$ cat src/rtl/alu_rr_sched.sv
// alu_rr_sched: two-requester round-robin front end for a shared 1-cycle ALU.
// Each requester may have at most one op in flight. Its result lands in a
// private 1-entry response slot. A saturating overflow counter is kept per
// requester.
module alu_rr_sched #(
  parameter int DATA_W = 8,
  parameter int INST_W = 3,
  parameter int CNT_W  = 8
) (
  input  logic              i_clk,
  input  logic              i_rst_n,

  input  logic              i_req0_valid,
  output logic              o_req0_ready,
  input  logic [INST_W-1:0] i_req0_inst,
  input  logic [DATA_W-1:0] i_req0_a,
  input  logic [DATA_W-1:0] i_req0_b,

  input  logic              i_req1_valid,
  output logic              o_req1_ready,
  input  logic [INST_W-1:0] i_req1_inst,
  input  logic [DATA_W-1:0] i_req1_a,
  input  logic [DATA_W-1:0] i_req1_b,

  output logic              o_rsp0_valid,
  input  logic              i_rsp0_ready,
  output logic [DATA_W-1:0] o_rsp0_data,
  output logic              o_rsp0_overflow,

  output logic              o_rsp1_valid,
  input  logic              i_rsp1_ready,
  output logic [DATA_W-1:0] o_rsp1_data,
  output logic              o_rsp1_overflow,

  output logic              o_alu_valid,
  output logic [INST_W-1:0] o_alu_inst,
  output logic [DATA_W-1:0] o_alu_a,
  output logic [DATA_W-1:0] o_alu_b,
  input  logic [DATA_W-1:0] i_alu_data,
  input  logic              i_alu_overflow,

  input  logic              i_clr_cnt,
  output logic [CNT_W-1:0]  o_ovf_cnt0,
  output logic [CNT_W-1:0]  o_ovf_cnt1
);

  localparam logic [CNT_W-1:0] CNT_MAX = '1;

  logic inflight_v;
  logic inflight_tag;
  logic last_grant;

  logic elig0, elig1;
  logic cand0, cand1;
  logic grant0, grant1, grant_any;
  logic capture0, capture1;
  logic pop0, pop1;

  // Eligibility, round-robin arbitration and the combinational ALU issue mux.
  // A requester whose slot is full may still issue if the slot drains this
  // cycle, because its result cannot land before the next edge.
  always_comb begin
    elig0     = !(inflight_v && !inflight_tag) && (!o_rsp0_valid || i_rsp0_ready);
    elig1     = !(inflight_v &&  inflight_tag) && (!o_rsp1_valid || i_rsp1_ready);
    cand0     = i_req0_valid && elig0;
    cand1     = i_req1_valid && elig1;
    grant0    = cand0 && (!cand1 || last_grant);
    grant1    = cand1 && (!cand0 || !last_grant);
    grant_any = grant0 || grant1;

    o_req0_ready = elig0 && grant0;
    o_req1_ready = elig1 && grant1;

    o_alu_valid = grant_any;
    o_alu_inst  = '0;
    o_alu_a     = '0;
    o_alu_b     = '0;
    if (grant0) begin
      o_alu_inst = i_req0_inst;
      o_alu_a    = i_req0_a;
      o_alu_b    = i_req0_b;
    end else if (grant1) begin
      o_alu_inst = i_req1_inst;
      o_alu_a    = i_req1_a;
      o_alu_b    = i_req1_b;
    end

    capture0 = inflight_v && !inflight_tag;
    capture1 = inflight_v &&  inflight_tag;
    pop0     = o_rsp0_valid && i_rsp0_ready;
    pop1     = o_rsp1_valid && i_rsp1_ready;
  end

  // In-flight tag and round-robin pointer; the pointer only moves on a grant.
  always_ff @(posedge i_clk or negedge i_rst_n) begin
    if (!i_rst_n) begin
      inflight_v   <= 1'b0;
      inflight_tag <= 1'b0;
      last_grant   <= 1'b1;
    end else begin
      inflight_v   <= grant_any;
      inflight_tag <= grant1;
      if (grant_any) last_grant <= grant1;
    end
  end

  // Response slot 0: filled from the ALU one cycle after issue, held until popped.
  always_ff @(posedge i_clk or negedge i_rst_n) begin
    if (!i_rst_n) begin
      o_rsp0_valid    <= 1'b0;
      o_rsp0_data     <= '0;
      o_rsp0_overflow <= 1'b0;
    end else if (capture0) begin
      o_rsp0_valid    <= 1'b1;
      o_rsp0_data     <= i_alu_data;
      o_rsp0_overflow <= i_alu_overflow;
    end else if (pop0) begin
      o_rsp0_valid    <= 1'b0;
    end
  end

  // Response slot 1: same behaviour as slot 0.
  always_ff @(posedge i_clk or negedge i_rst_n) begin
    if (!i_rst_n) begin
      o_rsp1_valid    <= 1'b0;
      o_rsp1_data     <= '0;
      o_rsp1_overflow <= 1'b0;
    end else if (capture1) begin
      o_rsp1_valid    <= 1'b1;
      o_rsp1_data     <= i_alu_data;
      o_rsp1_overflow <= i_alu_overflow;
    end else if (pop1) begin
      o_rsp1_valid    <= 1'b0;
    end
  end

  // Saturating overflow counters; clear takes priority over a same-edge increment.
  always_ff @(posedge i_clk or negedge i_rst_n) begin
    if (!i_rst_n) begin
      o_ovf_cnt0 <= '0;
      o_ovf_cnt1 <= '0;
    end else if (i_clr_cnt) begin
      o_ovf_cnt0 <= '0;
      o_ovf_cnt1 <= '0;
    end else begin
      if (capture0 && i_alu_overflow && (o_ovf_cnt0 != CNT_MAX))
        o_ovf_cnt0 <= o_ovf_cnt0 + 1'b1;
      if (capture1 && i_alu_overflow && (o_ovf_cnt1 != CNT_MAX))
        o_ovf_cnt1 <= o_ovf_cnt1 + 1'b1;
    end
  end

endmodule
$ cat config.mk
export PLATFORM = asap7
export DESIGN_NAME = alu_rr_sched
export DESIGN_NICKNAME = d
export VERILOG_FILES = /design/src/rtl/alu_rr_sched.sv
export SDC_FILE = /design/constraint.sdc
export NUM_CORES = 1
export LEC_CHECK = 0
export CORE_MARGIN = 1
export CORE_UTILIZATION = 56
export CORNER = BC
export CTS_CLUSTER_DIAMETER = 15
export DETAILED_ROUTE_END_ITERATION = 8
export DONT_BUFFER_PORTS = 1
export PLACE_DENSITY = 0.84
export SKIP_LAST_GASP = 1
export SLEW_MARGIN = 30
export SYNTH_ARGS = -nofsm -noshare
export SYNTH_HDL_FRONTEND = slang
export SYNTH_SLANG_ARGS = --single-unit
$ cat constraint.sdc
# times in ps, capacitances in fF
create_clock -name i_clk -period 190 [get_ports i_clk]
set_input_delay 38 -clock i_clk [delete_from_list [all_inputs] [get_ports i_clk]]
set_output_delay 38 -clock i_clk [all_outputs]
set_load 2 [all_outputs]
# After elaboration in Yosys (flattened, before gate mapping)
# Index checks and enable logic that the tools add are counted.
[word_totals]
inputBits = 54
reg_bits = 39
wordCells = 62
[classes]
n_reduce_logical = 33
n_addsub = 2
mux = 14
eq_ne = 2
[ops]
columns = ["operator", "n"]
rows = [
  ["8-bit two-way mux", 8],
  ["8-bit by 1-bit adder with 8-bit output, second input constant", 2],
  ["1-bit logical AND", 16],
  ["8-bit != test, second input constant", 2],
  ["1-bit zero test", 8],
  ["2-bit nonzero test", 4],
  ["3-bit two-way mux", 2],
  ["1-bit logical OR", 5],
  ["1-bit two-way mux", 4],
]

# Logic depth before layout (Yosys ltp)
# Gate-level depths: netlist of the first run.
[depth]
ltp_word = 10
mapped_depth = 5
ltp_nobuf = 4

# Worst setup path before layout of the first run
# No wires, ideal clock.
[synth_timing]
path_type = "reg-to-output"
from = "register inflight_tag"
to = "output port o_alu_a[0]"
slack_ps = -6.6
arrival_time_ps = 158.6
t_required_ps = 152.0
stages_incl_launch_ff = 6
cell_sequence = "DFFASRHQNx1 OR2x2 OA211x2 OA21x2 BUFx3 AO22x1"
[synth_between]
elab_chain_len = 10
word_cells_on_any_way = 17
classes_between = "mux (2); reduce/logical (15)"
[synth_rtl]
columns = ["element", "line_no", "rtl"]
rows = [
  ["from (decl)", "50", "logic inflight_tag;"],
  ["from (signal assigned)", "102", "inflight_tag <= grant1;"],
  ["1-bit zero test", "63", "elig0 = !(inflight_v && !inflight_tag) && (!o_rsp0_valid || i_rsp0_ready);"],
  ["1-bit logical AND", "63", ""],
  ["1-bit zero test", "63", ""],
  ["1-bit logical AND", "63", ""],
  ["1-bit logical AND", "65", "cand0 = i_req0_valid && elig0;"],
  ["1-bit zero test", "68", "grant1 = cand1 && (!cand0 || !last_grant);"],
  ["1-bit logical OR", "68", ""],
  ["1-bit logical AND", "68", ""],
  ["8-bit two-way mux", "82", "end else if (grant1) begin"],
  ["8-bit two-way mux *", "78", "if (grant0) begin"],
  ["to (decl)", "37", "output logic [DATA_W-1:0] o_alu_a,"],
]
# Mark *: on every way between the ends. The rest lies on a longest branch, timed or not.

# Worst setup path after layout of the first run
[layout_timing]
from = "register inflight_v"
to = "output port o_alu_b[7]"
[layout_between]
elab_chain_len = 9
word_cells_on_any_way = 16
classes_between = "mux (2); reduce/logical (14)"
[layout_rtl]
columns = ["element", "line_no", "rtl"]
rows = [
  ["from (decl)", "49", "logic inflight_v;"],
  ["from (signal assigned)", "101", "inflight_v <= grant_any;"],
  ["1-bit logical AND", "63", ""],
  ["1-bit zero test", "63", ""],
  ["1-bit logical AND", "63", ""],
  ["1-bit logical AND", "65", ""],
  ["1-bit zero test", "68", ""],
  ["1-bit logical OR", "68", ""],
  ["1-bit logical AND", "68", ""],
  ["8-bit two-way mux", "82", ""],
  ["8-bit two-way mux *", "78", ""],
  ["to (decl)", "38", "output logic [DATA_W-1:0] o_alu_b,"],
]
# Marked as above.

==> results of run 1 <==
==> per-layer routing <==
layer	track usage	wire, µm	up-vias
M3	0.187	339	241
M1	-	-	867
M6	0	0	0
M4	0.0447	97	101
M5	0.0477	78	0
M2	0.191	210	1248
M7	0	0	-
==> worst max-delay path: cells and delay by family, from the launching register on <==
family / cells / cell delay [ps]
simple gates: 1 / 21
flops: 1 / 51
compound gates: 3 / 64
buf+inv: 1 / 19
==> worst min path at each step <==
| stage | from | end | slack, ps |
|---|---|---|---|
| finish | i_alu_data[7] | o_rsp0_data[7] | 5 |
| global route | i_alu_data[7] | o_rsp0_data[7] | 3 |
| CTS | i_clr_cnt | o_ovf_cnt1[4] | 0.3 |
| detailed placement | i_rst_n | o_rsp1_data[4] | 22 |
| global placement | i_rst_n | o_rsp1_data[3] | 22 |
| floorplan | i_rst_n | last_grant | 12 |
==> layout make-up <==
type / instances / share of cell area
multi-input combinational: 127 / 0.357
tie: 39 / 0.0446
tap: 54 / 0.0412
sequential: 39 / 0.387
clock buffer: 6 / 0.0141
timing repair buffer: 42 / 0.0992
clock inverter: 2 / 0.00496
inverter: 45 / 0.0519
==> state kept, by name (all words and copies together), names as in the netlist <==
register / count
last_grant: 1
o_rsp0_data: 8
inflight_v: 1
o_rsp1_data: 8
inflight_tag: 1
o_rsp0_valid: 1
o_rsp1_valid: 1
o_ovf_cnt0: 8
o_rsp0_overflow: 1
o_ovf_cnt1: 8
o_rsp1_overflow: 1
==> cells by family after synthesis <==
group                  share of synthesized area
AO/OA/AOI/OAI                              0.239
buffers and inverters                     0.0937
flip-flops                                 0.480
other                                    0.00142
AND/OR/NAND/NOR                            0.186
==> power by group through the flow <==
stage | clock network (mW) | registers [mW] | logic (mW)
floorplan | 0 | 0.426 | 0.398
global placement | 0 | 0.423 | 0.464
detailed placement | 0 | 0.425 | 0.470
CTS | 0.180 | 0.417 | 0.505
global route | 0.189 | 0.421 | 0.564
finish | 0.180 | 0.416 | 0.543
==> placed cells by master (no fill, tap or decap), drive strengths merged <==
cell,instances
OA211,3
OA21,4
OR2,3
AO221,2
AOI211,3
AOI21,5
TIEHI,39
AO21,23
AND4,4
INV,47
OR3,9
NAND2,8
AND2,8
AO22,19
AND3,14
OAI21,5
AOI221,1
NOR3,1
AND5,1
OR4,6
BUF,48
DFFASRHQN,39
NOR2,8
==> what timing repair did <==
| item | CTS | global route |
|---|---|---|
| gates resized for setup | 1 | 7 |
| pin swaps | 0 | 6 |
| setup endpoints to repair | 22 | 28 |
| cloned | 1 | 1 |
| hold buffers | 6 | 2 |
| endpoints found under the hold margin | 48 | 5 |
| setup buffers | 4 | 8 |
==> synth_stat cells <==
library cell / count / area, µm²
INVx1_ASAP7_75t_R: 44 / 1.92
DFFASRHQNx1_ASAP7_75t_R: 39 / 14.8
AO21x1_ASAP7_75t_R: 22 / 1.92
AO22x1_ASAP7_75t_R: 19 / 2.49
AND3x1_ASAP7_75t_R: 12 / 1.05
OR3x1_ASAP7_75t_R: 9 / 0.787
AND2x2_ASAP7_75t_R: 8 / 0.700
NAND2x1_ASAP7_75t_R: 8 / 0.700
NOR2x1_ASAP7_75t_R: 8 / 0.700
BUFx2_ASAP7_75t_R: 6 / 0.437
AOI21x1_ASAP7_75t_R: 5 / 0.583
OAI21x1_ASAP7_75t_R: 5 / 0.583
OR4x1_ASAP7_75t_R: 5 / 0.510
AND4x1_ASAP7_75t_R: 4 / 0.408
AOI211x1_ASAP7_75t_R: 3 / 0.525
OA211x2_ASAP7_75t_R: 3 / 0.350
OA21x2_ASAP7_75t_R: 3 / 0.306
OR2x2_ASAP7_75t_R: 3 / 0.262
AND3x2_ASAP7_75t_R: 2 / 0.204
BUFx3_ASAP7_75t_R: 2 / 0.175
BUFx6f_ASAP7_75t_R: 2 / 0.292
AND5x1_ASAP7_75t_R: 1 / 0.117
AO21x2_ASAP7_75t_R: 1 / 0.102
AO221x1_ASAP7_75t_R: 1 / 0.146
AO221x2_ASAP7_75t_R: 1 / 0.160
AOI221x1_ASAP7_75t_R: 1 / 0.204
INVx2_ASAP7_75t_R: 1 / 0.0583
NOR3x1_ASAP7_75t_R: 1 / 0.160
OR4x2_ASAP7_75t_R: 1 / 0.117
TIEHIx1_ASAP7_75t_R: 1 / 0.0437
==> results.rst, run 1 <==
.. list-table::
   :header-rows: 1

   * - Metric
     - Value
   * - Core Region
     - around 54 µm²
   * - Biggest fanout along the worst timing path
     - 10
   * - Final worst setup slack
     - -43.2 ps
   * - Setup-failing EPs final
     - 22
   * - Number of distinct library cell variants in the gate-level netlist after synthesis
     - 30
   * - Post-synthesis area per instance
     - ~0.14 µm²
   * - Total number of vias
     - roughly 2,500
   * - Max-slew violation total from the final report
     - 0
   * - RePlAce Congestion
     - 0.542
   * - TritonCTS buffer count
     - 5
   * - # Max-Cap Violations
     - 0
   * - Count of placed standard cells in the final layout, fillers left out
     - ~350
   * - 1st-iter DRT viols
     - between 40 and 50
   * - First-pass DRT Iterations
     - 4
   * - Die height
     - roughly 9.4 µm
   * - Net switching power
     - 458 µW
   * - Sw Ratio
     - 0.402
   * - Largest net degree at the start of global routing
     - 40
   * - Number of H-tree levels
     - 2
   * - Filler cell count in the final layout
     - ~280
   * - Hold_ws
     - approximately 4.9 ps
   * - Path class of the lowest-slack min-delay path
     - in2reg
   * - Fin crit share
     - 1.23
   * - Via count of the first global-routing pass
     - between 2,000 and 2,500
   * - Global-route total usage across every layer
     - 0.0955
   * - Core utilization of the finished layout
     - 0.714
   * - Critical Path End
     - o_alu_b[7]
   * - Normalized max-slew margin
     - 0.612
   * - Failing checks
     - negative setup slack
   * - Outcome
     - finished with violations
   * - HPWL after detailed placement
     - between 500 and 600 µm
   * - Number of synthesized register bits
     - 39
   * - Number of top-level pins
     - about 110
   * - Clock insertion delay at the later pin of the skew report
     - 40 ps
   * - Detailed-route wire length per cell
     - 2.05 µm
   * - YS warnings
     - 1
   * - VDD IR max
     - around 5.8 mV
   * - Die footprint
     - around 89 µm²
   * - Crit-path cells
     - OR2x2 -> OA211x2 -> AOI21x1 -> BUFx6f -> AO22x2
   * - Period minus WS final
     - ~230 ps
   * - Clock network fraction of design power
     - 0.158
   * - Place WS
     - -5.84 ps
   * - Worst endpoint required time
     - approximately 150 ps
   * - Register-to-register setup slack
     - ~2.6 ps
   * - Cell depth of the worst hold path
     - 2
   * - Setup repair after global routing missed its margin
     - yes
   * - Net count, final
     - around 350
   * - Hold Violations, Final
     - 0
   * - Fraction of the yosys area taken by sequential cells
     - 0.480
   * - Initial Utilization
     - 0.575
   * - Critical path's largest stage delay
     - roughly 51 ps
   * - Sequential cell area
     - between 10 and 15 µm²
   * - Reg2Reg Capture Point
     - o_ovf_cnt1[5]
   * - CP startpoint
     - inflight_v
   * - First-pass GRT wire length
     - ~1100 µm
   * - Post-Route Setup TNS
     - -900 ps
   * - Final cell area excluding filler cells
     - 38.2 µm²
   * - Placed cell count
     - 325
   * - Leftover overflow at the end of global routing
     - 0
   * - Leakage component of the power
     - ~18 nW
   * - Setup crit start kind
     - register
   * - Combinational cell fraction of total power
     - 0.476
   * - Type of the worst setup path
     - reg2out
   * - Slowest stage cell, crit path
     - DFFASRHQNx1_ASAP7_75t_R
   * - Area after DPL
     - between 30 and 40 µm²
   * - Seq pwr share
     - 0.366
   * - Total routed wirelength
     - approximately 730 µm
   * - Clk buf depth
     - 2
   * - Avg Vias per Cell
     - between 6 and 7
   * - Clock Skew
     - around 3.6 ps
   * - Clock tree from TritonCTS
     - built
   * - Nature of the critical path endpoint
     - output pin
   * - Overall die width
     - ~9.4 µm
   * - Highest achievable clock rate
     - approximately 4300 MHz
   * - Reg2Reg Depth
     - 7
   * - Diodes inserted
     - 0
   * - TritonCTS Sinks
     - 39
   * - Design Power
     - about 1.1 mW
   * - Reg-to-reg startpoint
     - inflight_v
   * - Ratio of total power to cell area
     - 29,800 mW/mm²
   * - Number of placement rows
     - 27
   * - DRC violations left
     - 0
   * - Cell Int Power
     - roughly 680 µW
   * - Number of instances in the synthesized netlist
     - about 220
   * - Data arrival time of the critical path
     - 195 ps
   * - Slew @ Worst Pin
     - roughly 120 ps
   * - Total area of multi-input combinational cells
     - 13.6 µm²
   * - Share of final-layout standard cells stronger than drive strength 1
     - 0.320
   * - Clk Tree Root Cell
     - BUFx2_ASAP7_75t_R
   * - CTS clk-pin slew, worst paths
     - around 29 ps
   * - Combined area of all synthesized cells
     - approximately 31 µm²
   * - Count of nets left with antenna violations after detail routing
     - 0
   * - Layout overhead on the synthesized area
     - 24.0%
   * - Total of buffers placed on input and output ports
     - 0
No activity file was read; power rests on OpenSTA's default activity.
==> run 2, diff against run 1 <==
HOLD_SLACK_MARGIN = 6.0   (was not set)
TNS_END_PERCENT = 1   (was not set)
==> results.rst, run 2 (synthesis gave the netlist of run 1 again) <==
.. list-table::
   :header-rows: 1

   * - Metric
     - Value
   * - Normalized max-slew margin
     - 0.618 (+0.00566)
   * - CTS clk-pin slew, worst paths
     - 28 ps (about the same)
   * - TritonCTS buffer count
     - 5 (unchanged)
   * - Clock insertion delay at the later pin of the skew report
     - 41 ps (about the same)
   * - Die height
     - 9.42 µm (unchanged)
   * - Net count, final
     - 350 (-0.85%)
   * - Worst Hold Path EP
     - last_grant
   * - Type of the worst setup path
     - reg2out
   * - Number of placement rows
     - 27 (unchanged)
   * - Leftover overflow at the end of global routing
     - 0 (unchanged)
   * - Area after DPL
     - 35.1 µm² (-0.99%)
   * - Nature of the critical path endpoint
     - output pin
   * - Commonest cells after routing, fill and taps aside
     - 44 x INVx1_ASAP7_75t_R, 39 x DFFASRHQNx1_ASAP7_75t_R, 39 x TIEHIx1_ASAP7_75t_R, 23 x BUFx2_ASAP7_75t_R, 22 x AO21x1_ASAP7_75t_R
   * - Outcome
     - finished with violations
   * - Layout overhead on the synthesized area
     - 22.0%
   * - Failing checks
     - negative setup slack
   * - Data arrival time of the critical path
     - 193 ps (-3 ps)
   * - # Max-Cap Violations
     - 0 (unchanged)
   * - Die footprint
     - 88.7 µm² (unchanged)
   * - Via count of the first global-routing pass
     - 2,410 (+4.6%)
   * - VDD IR max
     - 5.74 mV (-1.0%)
   * - Buf/Inv on CP
     - 1 (unchanged)
   * - Register-to-register setup slack
     - -0.6 ps (-3 ps)
   * - Clk buf depth
     - 2 (unchanged)
   * - Overall die width
     - 9.42 µm (unchanged)
   * - Hold Path Origin
     - i_req1_valid
   * - Total routed wirelength
     - 734 µm (+1.1%)
   * - Detailed-route wire length per cell
     - 2.09 µm (+2.0%)
   * - Place WS
     - 1.49 ps (+7.33 ps)
   * - Cell Int Power
     - 633 µW (-7.0%)
   * - Reg-to-reg startpoint
     - inflight_tag
   * - Avg Vias per Cell
     - 6.88 (-0.87%)
   * - First-pass GRT wire length
     - 1140 µm (+5.5%)
   * - Initial Utilization
     - 0.575 (unchanged)
   * - Hold Violations, Final
     - 0 (unchanged)
   * - Reg2Reg Capture Point
     - o_ovf_cnt1[1]
   * - Setup-failing EPs final
     - 23 (+4.5%)
   * - Total number of vias
     - 2,415 (-1.7%)
   * - Clock Skew
     - 4.36 ps (+0.740 ps)
   * - Largest net degree at the start of global routing
     - 40 (unchanged)
   * - Total of buffers placed on input and output ports
     - 0 (unchanged)
   * - Period minus WS final
     - 231 ps (-2.61 ps)
   * - 1st-iter DRT viols
     - 65 (+51%)
   * - Final worst setup slack
     - -40.6 ps (+2.61 ps)
   * - Slowest stage cell, crit path
     - DFFASRHQNx1_ASAP7_75t_R
   * - Leakage component of the power
     - 16.5 nW (-8.2%)
   * - Sw Ratio
     - 0.419 (+0.0169)
   * - Diodes inserted
     - 0 (unchanged)
   * - Crit-path cells
     - OR2x2 -> OA211x2 -> AOI21x1 -> BUFx6f -> AO22x2
   * - Setup crit start kind
     - register
   * - Share of final-layout standard cells stronger than drive strength 1
     - 0.303 (-0.0170)
   * - First-pass DRT Iterations
     - 4 (unchanged)
   * - DRC violations left
     - 0 (unchanged)
   * - Worst endpoint required time
     - 152 ps (about the same)
   * - Net switching power
     - 457 µW (-0.31%)
   * - Reg2Reg Depth
     - 6 (-1)
   * - Biggest fanout along the worst timing path
     - 20 (+10)
   * - Seq pwr share
     - 0.382 (+0.016)
   * - Count of nets left with antenna violations after detail routing
     - 0 (unchanged)
   * - Fin crit share
     - 1.21 (-0.0138)
   * - Combinational cell fraction of total power
     - 0.465 (-0.011)
   * - Setup repair after global routing missed its margin
     - yes
   * - Slew @ Worst Pin
     - 122 ps (-1.81 ps)
   * - TritonCTS Sinks
     - 39 (unchanged)
   * - Crit-path leading delay family
     - compound AO/OA/AOI/OAI gates
   * - Max-slew violation total from the final report
     - 0 (unchanged)
   * - Most frequent standard cell in the layout excluding fill and tap cells
     - INVx1_ASAP7_75t_R
   * - Clock network fraction of design power
     - 0.153 (-0.005)
   * - Ratio of total power to cell area
     - 29,000 mW/mm² (-2.7%)
   * - Post-Route Setup TNS
     - -849 ps (+50.8 ps)
   * - Critical path's largest stage delay
     - 49 ps (about the same)
   * - Cell depth of the worst hold path
     - 3 (+1)
   * - HPWL after detailed placement
     - 558 µm (+4.6%)
   * - Clock tree from TritonCTS
     - built
   * - Design Power
     - 1.09 mW (-4.3%)
   * - Number of H-tree levels
     - 2 (unchanged)
   * - Core Region
     - 53.5 µm² (unchanged)
   * - Global-route total usage across every layer
     - 0.101 (+0.00587)
   * - Highest achievable clock rate
     - 4340 MHz (+1.1%)
   * - Path class of the lowest-slack min-delay path
     - in2reg
   * - RePlAce Congestion
     - 0.559 (+3.1%)
   * - Number of instances resized during post-cts repair
     - 0 (-1)
   * - Number of top-level pins
     - 112 (unchanged)
   * - Clk Tree Root Cell
     - BUFx2_ASAP7_75t_R
   * - Final cell area excluding filler cells
     - 37.6 µm² (-1.7%)
## run 2: changes by cell type in the layout (fill, tap and decap cells not counted)
cell	before	now
BUFx2_ASAP7_75t_R	13	23
BUFx3_ASAP7_75t_R	30	20
BUFx6f_ASAP7_75t_R	4	1
BUFx8_ASAP7_75t_R	1	0
CKINVDCx5p33_ASAP7_75t_R	0	1
INVx3_ASAP7_75t_R	0	1
INVx5_ASAP7_75t_R	1	0
NAND2x1_ASAP7_75t_R	6	8
NAND2x2_ASAP7_75t_R	2	0
NOR2x1_ASAP7_75t_R	7	8
NOR2x2_ASAP7_75t_R	1	0
## run 2: stage by stage
stage	util	hold WS, ps	std cells
CTS	0.696	6.04	347
floorplan	-	12.2	259
global route	0.702	6.28	351
finish	0.702	7.86	351
detailed placement	0.655	21.7	321
global placement	0.655	21.8	321
## run 2: area by class of cell
cell class / instances / area (µm²)
fill: 281 / 16.0
sequential: 39 / 14.8
multi-input combinational: 127 / 13.5
timing repair buffer: 39 / 3.21
inverter: 45 / 1.98
tie: 39 / 1.71
tap: 54 / 1.57
clock inverter: 3 / 0.481
clock buffer: 5 / 0.365
## run 2: how the worst max path moves through the flow
stage / start / to / slack [ps] / depth (start not counted)
6_report: inflight_v / o_alu_a[4] / -41 / 5
5_1_grt: inflight_v / o_alu_a[4] / -49 / 5
4_1_cts: inflight_v / o_alu_a[3] / -40 / 5
3_5_place_dp: inflight_v / o_alu_a[3] / 1 / 4
3_3_place_gp: inflight_tag / o_alu_a[3] / 4 / 4
2_1_floorplan: inflight_tag / o_alu_a[5] / -5 / 5
## run 2: worst reg2reg max path: stages (launching register included)
cell                     delay (ps)
DFFASRHQNx1_ASAP7_75t_R          46
BUFx3_ASAP7_75t_R                15
BUFx3_ASAP7_75t_R                22
NOR2x1_ASAP7_75t_R               21
OA211x2_ASAP7_75t_R              41
NAND2x1_ASAP7_75t_R              13
AND3x2_ASAP7_75t_R               21
## run 2: per-layer routing
layer | track usage | routed length (µm) | part of all wire
M7 | 0 | 0 | 0
M3 | 0.202 | 341 | 0.46
M2 | 0.193 | 209 | 0.28
M6 | 0 | 0 | 0
M5 | 0.0477 | 72 | 0.098
M4 | 0.0540 | 111 | 0.15
## run 2: power by group through the flow
stage          Combinational, mW  Sequential, mW  Clock, mW
2_1_floorplan              0.397           0.426          0
3_3_place_gp               0.460           0.421          0
5_1_grt                    0.529           0.419      0.176
3_5_place_dp               0.468           0.424          0
4_1_cts                    0.503           0.416      0.166
6_report                   0.507           0.416      0.167
## run 2: timing repair
item | in CTS | in global routing
setup buffers | 2 | 1
hold endpoints to repair | 65 | 3
setup endpoints to repair | 22 | 24
hold buffers | 15 | 3
pin swaps | 0 | 0
gates cloned | 1 | 0
==> run 3, diff against run 2 <==
GPL_TIMING_DRIVEN = 0   (was not set)
==> results.rst, run 3 (synthesis gave the netlist of run 1 again) <==
.. list-table::
   :header-rows: 1

   * - Metric
     - Value
   * - Outcome
     - finished with violations
   * - Failing checks
     - negative setup slack
   * - Clk buf depth
     - 2 (unchanged)
   * - Biggest fanout along the worst timing path
     - 11 (-45%)
   * - TritonCTS Sinks
     - 39 (unchanged)
   * - Type of the worst setup path
     - reg2out
   * - Hold Violations, Final
     - 0 (unchanged)
   * - Register-to-register setup slack
     - -12 ps (-11 ps)
   * - Filler cell count in the final layout
     - 284 (+1.1%)
   * - Cell depth of the worst hold path
     - 3 (unchanged)
   * - Sequential cell area
     - 14.8 µm² (unchanged)
   * - Global-route total usage across every layer
     - 0.0960 (-0.00529)
   * - Largest net degree at the start of global routing
     - 40 (unchanged)
   * - Data arrival time of the critical path
     - 199 ps (+6 ps)
   * - Overall die width
     - 9.42 µm (unchanged)
   * - Setup repair after global routing missed its margin
     - yes
   * - Core Region
     - 53.5 µm² (unchanged)
   * - Diodes inserted
     - 0 (unchanged)
   * - Clock tree from TritonCTS
     - built
   * - Hold_ws
     - 8.72 ps (+0.868 ps)
   * - Clock Skew
     - 4.31 ps (-0.0513 ps)
   * - Setup-failing EPs final
     - 25 (+8.7%)
   * - Number of placement rows
     - 27 (unchanged)
   * - Highest achievable clock rate
     - 4220 MHz (-2.6%)
   * - Die footprint
     - 88.7 µm² (unchanged)
   * - RePlAce Congestion
     - 0.548 (-2.0%)
   * - Leakage component of the power
     - 15.8 nW (-4.2%)
   * - Hold Path Origin
     - i_req1_valid
   * - Area after DPL
     - 34.4 µm² (-1.9%)
   * - Total number of vias
     - 2,392 (-0.95%)
   * - Slew @ Worst Pin
     - 134 ps (+11.7 ps)
   * - Total area of multi-input combinational cells
     - 13.4 µm² (-0.76%)
   * - Final cell area excluding filler cells
     - 37.0 µm² (-1.5%)
   * - Reg-to-reg startpoint
     - inflight_tag
   * - Fin crit share
     - 1.25 (+0.0322)
   * - Nature of the critical path endpoint
     - output pin
   * - 1st-iter DRT viols
     - 31 (-52%)
   * - Count of placed standard cells in the final layout, fillers left out
     - 345 (-1.7%)
   * - Final worst setup slack
     - -46.7 ps (-6.11 ps)
   * - CTS clk-pin slew, worst paths
     - 30 ps (+2 ps)
   * - Layout overhead on the synthesized area
     - 20.1%
   * - Die height
     - 9.42 µm (unchanged)
   * - Worst endpoint required time
     - 152 ps (about the same)
   * - Total routed wirelength
     - 699 µm (-4.8%)
   * - Worst Hold Path EP
     - last_grant
   * - Total of buffers placed on input and output ports
     - 0 (unchanged)
   * - DRC violations left
     - 0 (unchanged)
   * - Reg2Reg Depth
     - 8 (+2)
   * - Detailed-route wire length per cell
     - 2.03 µm (-3.1%)
   * - # Max-Cap Violations
     - 0 (unchanged)
   * - Path class of the lowest-slack min-delay path
     - in2reg
   * - Commonest cells after routing, fill and taps aside
     - 44 x INVx1_ASAP7_75t_R, 39 x DFFASRHQNx1_ASAP7_75t_R, 39 x TIEHIx1_ASAP7_75t_R, 28 x BUFx2_ASAP7_75t_R, 22 x AO21x1_ASAP7_75t_R
   * - Leftover overflow at the end of global routing
     - 0 (unchanged)
   * - HPWL after detailed placement
     - 514 µm (-7.9%)
   * - Period minus WS final
     - 237 ps (+6.11 ps)
   * - Most frequent standard cell in the layout excluding fill and tap cells
     - INVx1_ASAP7_75t_R
   * - Via count of the first global-routing pass
     - 2,326 (-3.5%)
   * - First-pass DRT Iterations
     - 4 (unchanged)
   * - TritonCTS buffer count
     - 5 (unchanged)
   * - Reg2Reg Capture Point
     - o_ovf_cnt1[3]
   * - Clk Tree Root Cell
     - BUFx2_ASAP7_75t_R
   * - Share of final-layout standard cells stronger than drive strength 1
     - 0.289 (-0.0144)
   * - Avg Vias per Cell
     - 6.93 (+0.77%)
   * - Ratio of total power to cell area
     - 29,700 mW/mm² (+2.4%)
   * - Setup crit start kind
     - register
   * - Placed cell count
     - 313 (-2.5%)
   * - First-pass GRT wire length
     - 1070 µm (-5.9%)
   * - Number of H-tree levels
     - 2 (unchanged)
   * - Max-slew violation total from the final report
     - 0 (unchanged)
   * - Count of nets left with antenna violations after detail routing
     - 0 (unchanged)
   * - Clock insertion delay at the later pin of the skew report
     - 40 ps (about the same)
   * - VDD IR max
     - 5.02 mV (-13%)
   * - Normalized max-slew margin
     - 0.581 (-0.0367)
   * - Number of top-level pins
     - 112 (unchanged)
   * - Net count, final
     - 344 (-1.7%)
   * - Initial Utilization
     - 0.575 (unchanged)
run 3: cell types whose count changed in the layout (fill, tap and decap cells not counted), sizes merged:
| cell | previous run | this run |
|---|---|---|
| BUF | 44 | 40 |
| CKINVDC | 1 | 0 |
| OA21 | 4 | 3 |
run 3: how the worst max path moves through the flow:
| stage | start | cells after the start | to |
|---|---|---|---|
| floorplan | inflight_tag | 5 | o_alu_a[5] |
| global placement | inflight_tag | 5 | o_alu_b[5] |
| detailed placement | inflight_tag | 5 | o_alu_a[1] |
| CTS | inflight_v | 5 | o_alu_b[5] |
| global route | inflight_v | 5 | o_alu_a[6] |
| finish | inflight_v | 5 | o_alu_b[4] |
run 3: worst max-delay path: stages, from the launching register on:
cell	delay (ps)
DFFASRHQNx1_ASAP7_75t_R	50
INVx1_ASAP7_75t_R	14
AO221x2_ASAP7_75t_R	31
OA21x2_ASAP7_75t_R	22
BUFx6f_ASAP7_75t_R	17
AO22x2_ASAP7_75t_R	22
run 3: metrics by stage:
stage,setup TNS [ps],utilization,setup WS (ps),power (mW)
finish,-971,0.691,-46.7,1.10
floorplan,-92.3,-,-5.36,0.823
global route,-1147,0.691,-54.0,1.13
detailed placement,-249,0.642,-13.9,0.871
CTS,-978,0.686,-47.1,1.10
global placement,-252,0.642,-13.7,0.866
run 3: layout make-up:
class                   instances  share of cell area
well taps                      54              0.0426
clock buffers                   6              0.0162
tie cells                      39              0.0461
plain buffers                  10              0.0264
clock inverters                 2             0.00473
inverters                      45              0.0536
multi-input cells             126               0.361
repair buffers                 24              0.0496
flip-flops and latches         39               0.400
run 3: power breakdown:
| group | switching (mW) | internal [mW] |
|---|---|---|
| logic | 0.289 | 0.202 |
| registers | 0.0444 | 0.375 |
| clock network | 0.111 | 0.0790 |
run 3: repair_timing:
item | 4_1_cts | 5_1_grt
setup endpoints to repair | 22 | 26
hold endpoints to repair | 53 | 4
setup buffers | 6 | 0
hold buffers | 14 | 4
resized for setup | 1 | 0
run 3: routing by layer:
metal / wire length [µm] / track usage
M7: 0 / 0
M3: 331 / 0.190
M5: 65 / 0.0399
M6: 0 / 0
M2: 206 / 0.188
M4: 96 / 0.0531
